**src/rtl/reservation_station.sv**
```systemverilog
// ---------------------------------------------------------------------------
// reservation_station
//   Tomasulo-style reservation station with RS_SIZE entries. Each entry holds
//   an instruction and its two source operands, either as values (Vj/Vk) or as
//   pending producer tags (Qj/Qk). Entries wake up from the CDB broadcast, and
//   one ready entry is issued to the ALU per cycle.
//
// Ports
//   clk, rst                 clock, synchronous active-low reset
//   new_inst_in + fields     dispatcher insert (inst, imm, pc, dest, rs1/rs2)
//   cdb_valid_in/tag/value   common data bus broadcast
//   clear_in                 misprediction flush of every entry
//   full_out                 all entries busy (combinational)
//   alu_valid_out + alu_*    registered issue pulse and issued fields
//
// Handshake: new_inst_in is a one-cycle valid with no separate ready. The
// station accepts it whenever full_out is low. When full_out is high, the
// instruction is dropped; the dispatcher is expected to hold off. The ALU side
// is valid-only. alu_valid_out pulses for one cycle per issued instruction,
// and alu_* keep their last values while alu_valid_out is low.
// ---------------------------------------------------------------------------
module reservation_station #(
  parameter int RS_SIZE = 8,
  parameter int TAG_W   = 4,
  parameter int INST_W  = 6
) (
  input  logic              clk,
  input  logic              rst,
  input  logic              new_inst_in,
  input  logic [INST_W-1:0] inst_in,
  input  logic [31:0]       imm_in,
  input  logic [31:0]       pc_in,
  input  logic [TAG_W-1:0]  dest_in,
  input  logic              rs1_busy_in,
  input  logic [TAG_W-1:0]  rs1_tag_in,
  input  logic [31:0]       rs1_val_in,
  input  logic              rs2_busy_in,
  input  logic [TAG_W-1:0]  rs2_tag_in,
  input  logic [31:0]       rs2_val_in,
  input  logic              cdb_valid_in,
  input  logic [TAG_W-1:0]  cdb_tag_in,
  input  logic [31:0]       cdb_value_in,
  input  logic              clear_in,
  output logic              full_out,
  output logic              alu_valid_out,
  output logic [INST_W-1:0] alu_inst_out,
  output logic [31:0]       alu_op1_out,
  output logic [31:0]       alu_op2_out,
  output logic [31:0]       alu_imm_out,
  output logic [31:0]       alu_pc_out,
  output logic [TAG_W-1:0]  alu_dest_out
);

  localparam int IDX_W = (RS_SIZE > 1) ? $clog2(RS_SIZE) : 1;

  // Entry storage
  logic [RS_SIZE-1:0] busy_q, busy_d;
  logic [RS_SIZE-1:0] rj_q, rj_d, rk_q, rk_d;
  logic [INST_W-1:0]  inst_q [RS_SIZE];
  logic [INST_W-1:0]  inst_d [RS_SIZE];
  logic [31:0]        vj_q [RS_SIZE];
  logic [31:0]        vj_d [RS_SIZE];
  logic [31:0]        vk_q [RS_SIZE];
  logic [31:0]        vk_d [RS_SIZE];
  logic [TAG_W-1:0]   qj_q [RS_SIZE];
  logic [TAG_W-1:0]   qj_d [RS_SIZE];
  logic [TAG_W-1:0]   qk_q [RS_SIZE];
  logic [TAG_W-1:0]   qk_d [RS_SIZE];
  logic [31:0]        imm_q [RS_SIZE];
  logic [31:0]        imm_d [RS_SIZE];
  logic [31:0]        pc_q [RS_SIZE];
  logic [31:0]        pc_d [RS_SIZE];
  logic [TAG_W-1:0]   dest_q [RS_SIZE];
  logic [TAG_W-1:0]   dest_d [RS_SIZE];

  // Issue output registers
  logic              alu_valid_q, alu_valid_d;
  logic [INST_W-1:0] alu_inst_q, alu_inst_d;
  logic [31:0]       alu_op1_q, alu_op1_d;
  logic [31:0]       alu_op2_q, alu_op2_d;
  logic [31:0]       alu_imm_q, alu_imm_d;
  logic [31:0]       alu_pc_q, alu_pc_d;
  logic [TAG_W-1:0]  alu_dest_q, alu_dest_d;

  logic             all_busy;
  logic [IDX_W-1:0] ins_idx;
  logic             iss_found;
  logic [IDX_W-1:0] iss_idx;

  assign all_busy = &busy_q;
  // Held low during reset so the dispatcher never sees a stale full.
  assign full_out = rst & all_busy;

  // Lowest-index free slot and lowest-index ready entry. The loops run from
  // the top down, so the last assignment is the lowest index.
  always_comb begin
    ins_idx   = '0;
    iss_found = 1'b0;
    iss_idx   = '0;
    for (int i = RS_SIZE - 1; i >= 0; i--) begin
      if (!busy_q[i]) ins_idx = IDX_W'(i);
      if (busy_q[i] && rj_q[i] && rk_q[i]) begin
        iss_found = 1'b1;
        iss_idx   = IDX_W'(i);
      end
    end
  end

  always_comb begin
    busy_d = busy_q;  rj_d = rj_q;  rk_d = rk_q;
    inst_d = inst_q;  vj_d = vj_q;  vk_d = vk_q;
    qj_d   = qj_q;    qk_d = qk_q;  imm_d = imm_q;
    pc_d   = pc_q;    dest_d = dest_q;
    alu_valid_d = 1'b0;
    alu_inst_d  = alu_inst_q;
    alu_op1_d   = alu_op1_q;
    alu_op2_d   = alu_op2_q;
    alu_imm_d   = alu_imm_q;
    alu_pc_d    = alu_pc_q;
    alu_dest_d  = alu_dest_q;

    if (clear_in) begin
      busy_d = '0;
    end else begin
      // CDB wakeup. This only affects entries that are already present. A
      // woken entry becomes selectable on the following cycle.
      if (cdb_valid_in) begin
        for (int i = 0; i < RS_SIZE; i++) begin
          if (busy_q[i] && !rj_q[i] && (qj_q[i] == cdb_tag_in)) begin
            vj_d[i] = cdb_value_in;
            rj_d[i] = 1'b1;
          end
          if (busy_q[i] && !rk_q[i] && (qk_q[i] == cdb_tag_in)) begin
            vk_d[i] = cdb_value_in;
            rk_d[i] = 1'b1;
          end
        end
      end

      if (iss_found) begin
        busy_d[iss_idx] = 1'b0;
        alu_valid_d     = 1'b1;
        alu_inst_d      = inst_q[iss_idx];
        alu_op1_d       = vj_q[iss_idx];
        alu_op2_d       = vk_q[iss_idx];
        alu_imm_d       = imm_q[iss_idx];
        alu_pc_d        = pc_q[iss_idx];
        alu_dest_d      = dest_q[iss_idx];
      end

      // The insert slot is non-busy now and the issue slot is busy, so both
      // can never target the same entry in one cycle.
      if (new_inst_in && !all_busy) begin
        busy_d[ins_idx] = 1'b1;
        inst_d[ins_idx] = inst_in;
        imm_d[ins_idx]  = imm_in;
        pc_d[ins_idx]   = pc_in;
        dest_d[ins_idx] = dest_in;
        qj_d[ins_idx]   = rs1_tag_in;
        qk_d[ins_idx]   = rs2_tag_in;
        // A same-cycle CDB match bypasses straight into the operand value.
        if (!rs1_busy_in) begin
          vj_d[ins_idx] = rs1_val_in;   rj_d[ins_idx] = 1'b1;
        end else if (cdb_valid_in && (cdb_tag_in == rs1_tag_in)) begin
          vj_d[ins_idx] = cdb_value_in; rj_d[ins_idx] = 1'b1;
        end else begin
          rj_d[ins_idx] = 1'b0;
        end
        if (!rs2_busy_in) begin
          vk_d[ins_idx] = rs2_val_in;   rk_d[ins_idx] = 1'b1;
        end else if (cdb_valid_in && (cdb_tag_in == rs2_tag_in)) begin
          vk_d[ins_idx] = cdb_value_in; rk_d[ins_idx] = 1'b1;
        end else begin
          rk_d[ins_idx] = 1'b0;
        end
      end
    end
  end

  // Payload fields are not reset. They are only observed through an entry
  // whose busy flag is set.
  always_ff @(posedge clk) begin
    if (!rst) begin
      busy_q      <= '0;
      alu_valid_q <= 1'b0;
      alu_inst_q  <= '0;
      alu_op1_q   <= '0;
      alu_op2_q   <= '0;
      alu_imm_q   <= '0;
      alu_pc_q    <= '0;
      alu_dest_q  <= '0;
    end else begin
      busy_q      <= busy_d;
      rj_q        <= rj_d;
      rk_q        <= rk_d;
      inst_q      <= inst_d;
      vj_q        <= vj_d;
      vk_q        <= vk_d;
      qj_q        <= qj_d;
      qk_q        <= qk_d;
      imm_q       <= imm_d;
      pc_q        <= pc_d;
      dest_q      <= dest_d;
      alu_valid_q <= alu_valid_d;
      alu_inst_q  <= alu_inst_d;
      alu_op1_q   <= alu_op1_d;
      alu_op2_q   <= alu_op2_d;
      alu_imm_q   <= alu_imm_d;
      alu_pc_q    <= alu_pc_d;
      alu_dest_q  <= alu_dest_d;
    end
  end

  assign alu_valid_out = alu_valid_q;
  assign alu_inst_out  = alu_inst_q;
  assign alu_op1_out   = alu_op1_q;
  assign alu_op2_out   = alu_op2_q;
  assign alu_imm_out   = alu_imm_q;
  assign alu_pc_out    = alu_pc_q;
  assign alu_dest_out  = alu_dest_q;

endmodule

```
**config.mk**
```make
export PLATFORM = ihp-sg13g2
export DESIGN_NAME = reservation_station
export DESIGN_NICKNAME = d
export VERILOG_FILES = /design/src/rtl/reservation_station.sv
export SDC_FILE = /design/constraint.sdc
export NUM_CORES = 2
export LEC_CHECK = 0
export BUFFER_PORTS_ARGS = -buffer_cell sg13g2_buf_2
export CAP_MARGIN = 20
export CELL_PAD_IN_SITES_DETAIL_PLACEMENT = 2
export CELL_PAD_IN_SITES_GLOBAL_PLACEMENT = 2
export CORE_MARGIN = 22
export CORE_UTILIZATION = 43
export DETAILED_ROUTE_END_ITERATION = 16
export PLACE_DENSITY_LB_ADDON = 0.1
export SLEW_MARGIN = 5
export SYNTH_ARGS = -nofsm -noshare
export SYNTH_HDL_FRONTEND = slang
export SYNTH_SLANG_ARGS = --single-unit
```
**constraint.sdc**
```tcl
create_clock -name clk -period 1.9 [get_ports clk]
set_input_delay 0.285 -clock clk [delete_from_list [all_inputs] [get_ports clk]]
set_output_delay 0.285 -clock clk [all_outputs]
set_load 0.03 [all_outputs]
```
==> impl_metrics.toml <==
[timing]
max_freq_mhz = 512
drv_fanout = 1
hold_ws_ps = 119
slew_headroom_pct = 78.8
setup_viol = 3
min_period_ps = 1950
final_hold_viol_count = 0
skew_ps = 19.9
rsz0062_at_grt = "yes"
finalCritPeriodShare_pct = 103
tightest_slew_ps = 531
drv_slew = 0
layout_setup_ws_ps = -53.8

[route]
drtAntennaViolNets = 0
wl_metal4_mm = 21.5
routed_wl_mm = 415
viasPerCell = 6.59
drcViolationCount = 0
wl_per_cell_um = 45.3
num_vias = 60400
wl_metal2_mm = 215
drtPass1Iterations = 5
drt_iter0_drc = 3971
metal3_length_mm = 179

[place]
port_buffers = 328
dp_cells = 8833
gp_routability_congestion = 0.514
pre_cts_ws_ps = -562
dpl.hpwl_mm = 317

[clocking]
cts.sinks = 1331
clock_latency_ps = 440
ctsHtreeMaxLevel = 5
cts-buffers-inserted = 216
clock_path_buffers = 4
cts.clk_slew.worst_paths_ps = 30
cts_tree = "built"
cts_root_buffer = "buf_16"

[grt]
grt_pass1_wl_mm = 575
overflow = 0
grt_max_degree = 17
grt_usage_pct = 15.3
antenna_found_initial = 6
grt_pass1_vias = 63000

[floorplan]
core_area_um2 = 286000
ios = 329
num_rows = 141
taps = 0
fp.dieArea_um2 = 336000
initial_core_util_pct = 43.3
fp.dieW_um = 580
die_h_um = 580

[status]
outcome = "complete, but fails checks"
violations = "fanout limit, setup timing"

[power_and_ir_drop]
p_per_area_nw_per_um2 = 450
swShare_pct = 17.7
peakVddDrop_v = 0.0142
power.internal_mw = 57.6
pwr-share-clk_pct = 37.7
seqPwrFrac_pct = 56.3
pwr-share-comb_pct = 6.0
power_leakage_nw = 9070
switchingPower_mw = 12.4

[worst_setup_path]
path_max_fanout = 8
r2r_start = "rk_q[3]$_DFFE_PP_"
rr_worst_depth = 9
timing.rr.end = "alu_pc_out[23]$_SDFFE_PN0P_"
reg2reg_slack_ps = -50
start_kind = "register"
crit_type = "register to register"
cp_data_arrival_time_ps = 2250
crit_required_ps = 2200
critPathCaptureType = "register"

[synth]
synth_ff_type = "dfrbpq_1"
yosysSeqAreaShare_pct = 52.8
ys_warn_count = 1
synth.avg_cell_area_um2 = 18.2
yosysMostFrequentCell = "dfrbpq_1"
synth_top_area_share_pct = 52.8
netlist_instances = 6787
yosysUniqueCellTypes = 37
synth.area.top_cells = "dfrbpq_1, mux2_1, o21ai_1"
ys_ff_latch = 1331
synth_commonest_cells = "dfrbpq_1, o21ai_1, mux2_1"
yosysTopAreaCell = "dfrbpq_1"
syn_area_um2 = 124000

[run]
drv_cap = 0

[min_path]
hp-start = "imm_in[7]"
holdPathStages = 3
min_to = "imm_q[135]$_DFFE_PP_"
hold_class = "input port to register"

[cells_and_area]
layout-drive-gt1-share_pct = 14.6
diodes = 0
stdcell_count = 9169
fin_nets = 9352
syn_to_final_growth_pct = 25.9
-- stage by stage --
step	cell area, um^2	utilization, %	setup TNS (ps)	total power, mW
after floorplan	133000	-	0	41.9
after global placement	143000	50.2	-58180	43.4
after detailed placement	143000	50.2	-83240	43.5
after CTS	155000	54.2	0	69.7
after global routing	155000	54.5	-3230	71.4
final	155000	54.5	-71.3	69.9
-- placed cells by master (no fill, tap or decap), types with 109 or more instances in the layout --
cell type	instances
buf_8	278
mux2_1	747
a22oi_1	694
buf_16	257
a221oi_1	116
buf_1	551
dfrbpq_1	1325
buf_2	616
inv_1	585
nand2_1	255
nand4_1	109
nand3_1	198
a21oi_1	276
a21o_1	156
o21ai_1	942
buf_4	150
tiehi	1331
-- logic make-up after synthesis --
family          synth area share (%)
compound gates                  18.1
buf+inv                         9.72
flops                           52.8
simple gates                    7.25
mux                             11.3
xor+xnor                       0.846
other cells                  0.00588
-- critical path, stage by stage (launching register included) --
cell and delay (ps):
dfrbpq_1 190, buf_1 170, nand3_1 230, buf_1 180
nand2_2 80, buf_2 220, buf_2 200, a22oi_1 110
a221oi_1 320, a21oi_1 120
-- per-layer routing --
| metal | GRT usage (%) | vias up | part of all wire, % |
|---|---|---|---|
| Metal5 | 0.0210 | - | 0.088 |
| Metal3 | 24.0 | 2008 | 43 |
| Metal2 | 37.4 | 29900 | 52 |
| Metal1 | - | 28500 | - |
| Metal4 | 1.06 | 29 | 5.2 |
-- layout make-up --
class / count / area [um^2]
fill: 16900 / 130000
tie: 1331 / 9660
sequential: 1331 / 65200
multi-input combinational: 4003 / 46400
timing repair buffer: 1694 / 20900
clock buffer: 224 / 10200
inverter: 586 / 3190
-- flip-flops by register name, indices dropped and copies added, names as in the netlist --
register and flops:
imm_q 256, pc_q 256, vj_q 256, vk_q 256, inst_q 48, alu_imm_out 32, alu_op1_out 32, alu_op2_out 32
alu_pc_out 32, dest_q 32, qj_q 32, qk_q 32, busy_q 8, rj_q 8, rk_q 8, alu_inst_out 6
alu_dest_out 4, alu_valid_out 1
-- power by group through the flow --
stage / logic (mW) / registers, mW / clock network (mW)
2_1_floorplan: 2.41 / 39.5 / 0
3_3_place_gp: 3.81 / 39.5 / 0
3_5_place_dp: 3.94 / 39.6 / 0
4_1_cts: 4.09 / 39.3 / 26.3
5_1_grt: 4.60 / 39.4 / 27.3
6_report: 4.21 / 39.3 / 26.4
-- worst max path at each step --
stage,cells past startpoint,to,startpoint,slack [ps]
detailed placement,11,pc_q[68]$_DFFE_PP_,busy_q[0]$_SDFF_PP0_,-560
global route,9,alu_pc_out[23]$_SDFFE_PN0P_,rk_q[3]$_DFFE_PP_,-80
floorplan,6,full_out,rst,260
CTS,11,alu_op2_out[20]$_SDFFE_PN0P_,busy_q[7]$_SDFF_PP0_,2
finish,9,alu_pc_out[23]$_SDFFE_PN0P_,rk_q[3]$_DFFE_PP_,-50
global placement,9,alu_op1_out[26]$_SDFFE_PN0P_,busy_q[6]$_SDFF_PP0_,-330
-- timing repair --
action | in CTS | in global routing
endpoints found under the hold margin | 370 | 0
setup buffers | 17 | 29
pin swaps | 11 | 27
gates resized for setup | 20 | 92
endpoints found under the setup margin | 516 | 385
hold buffers | 66 | 0
(Power assumes the default switching activity.)
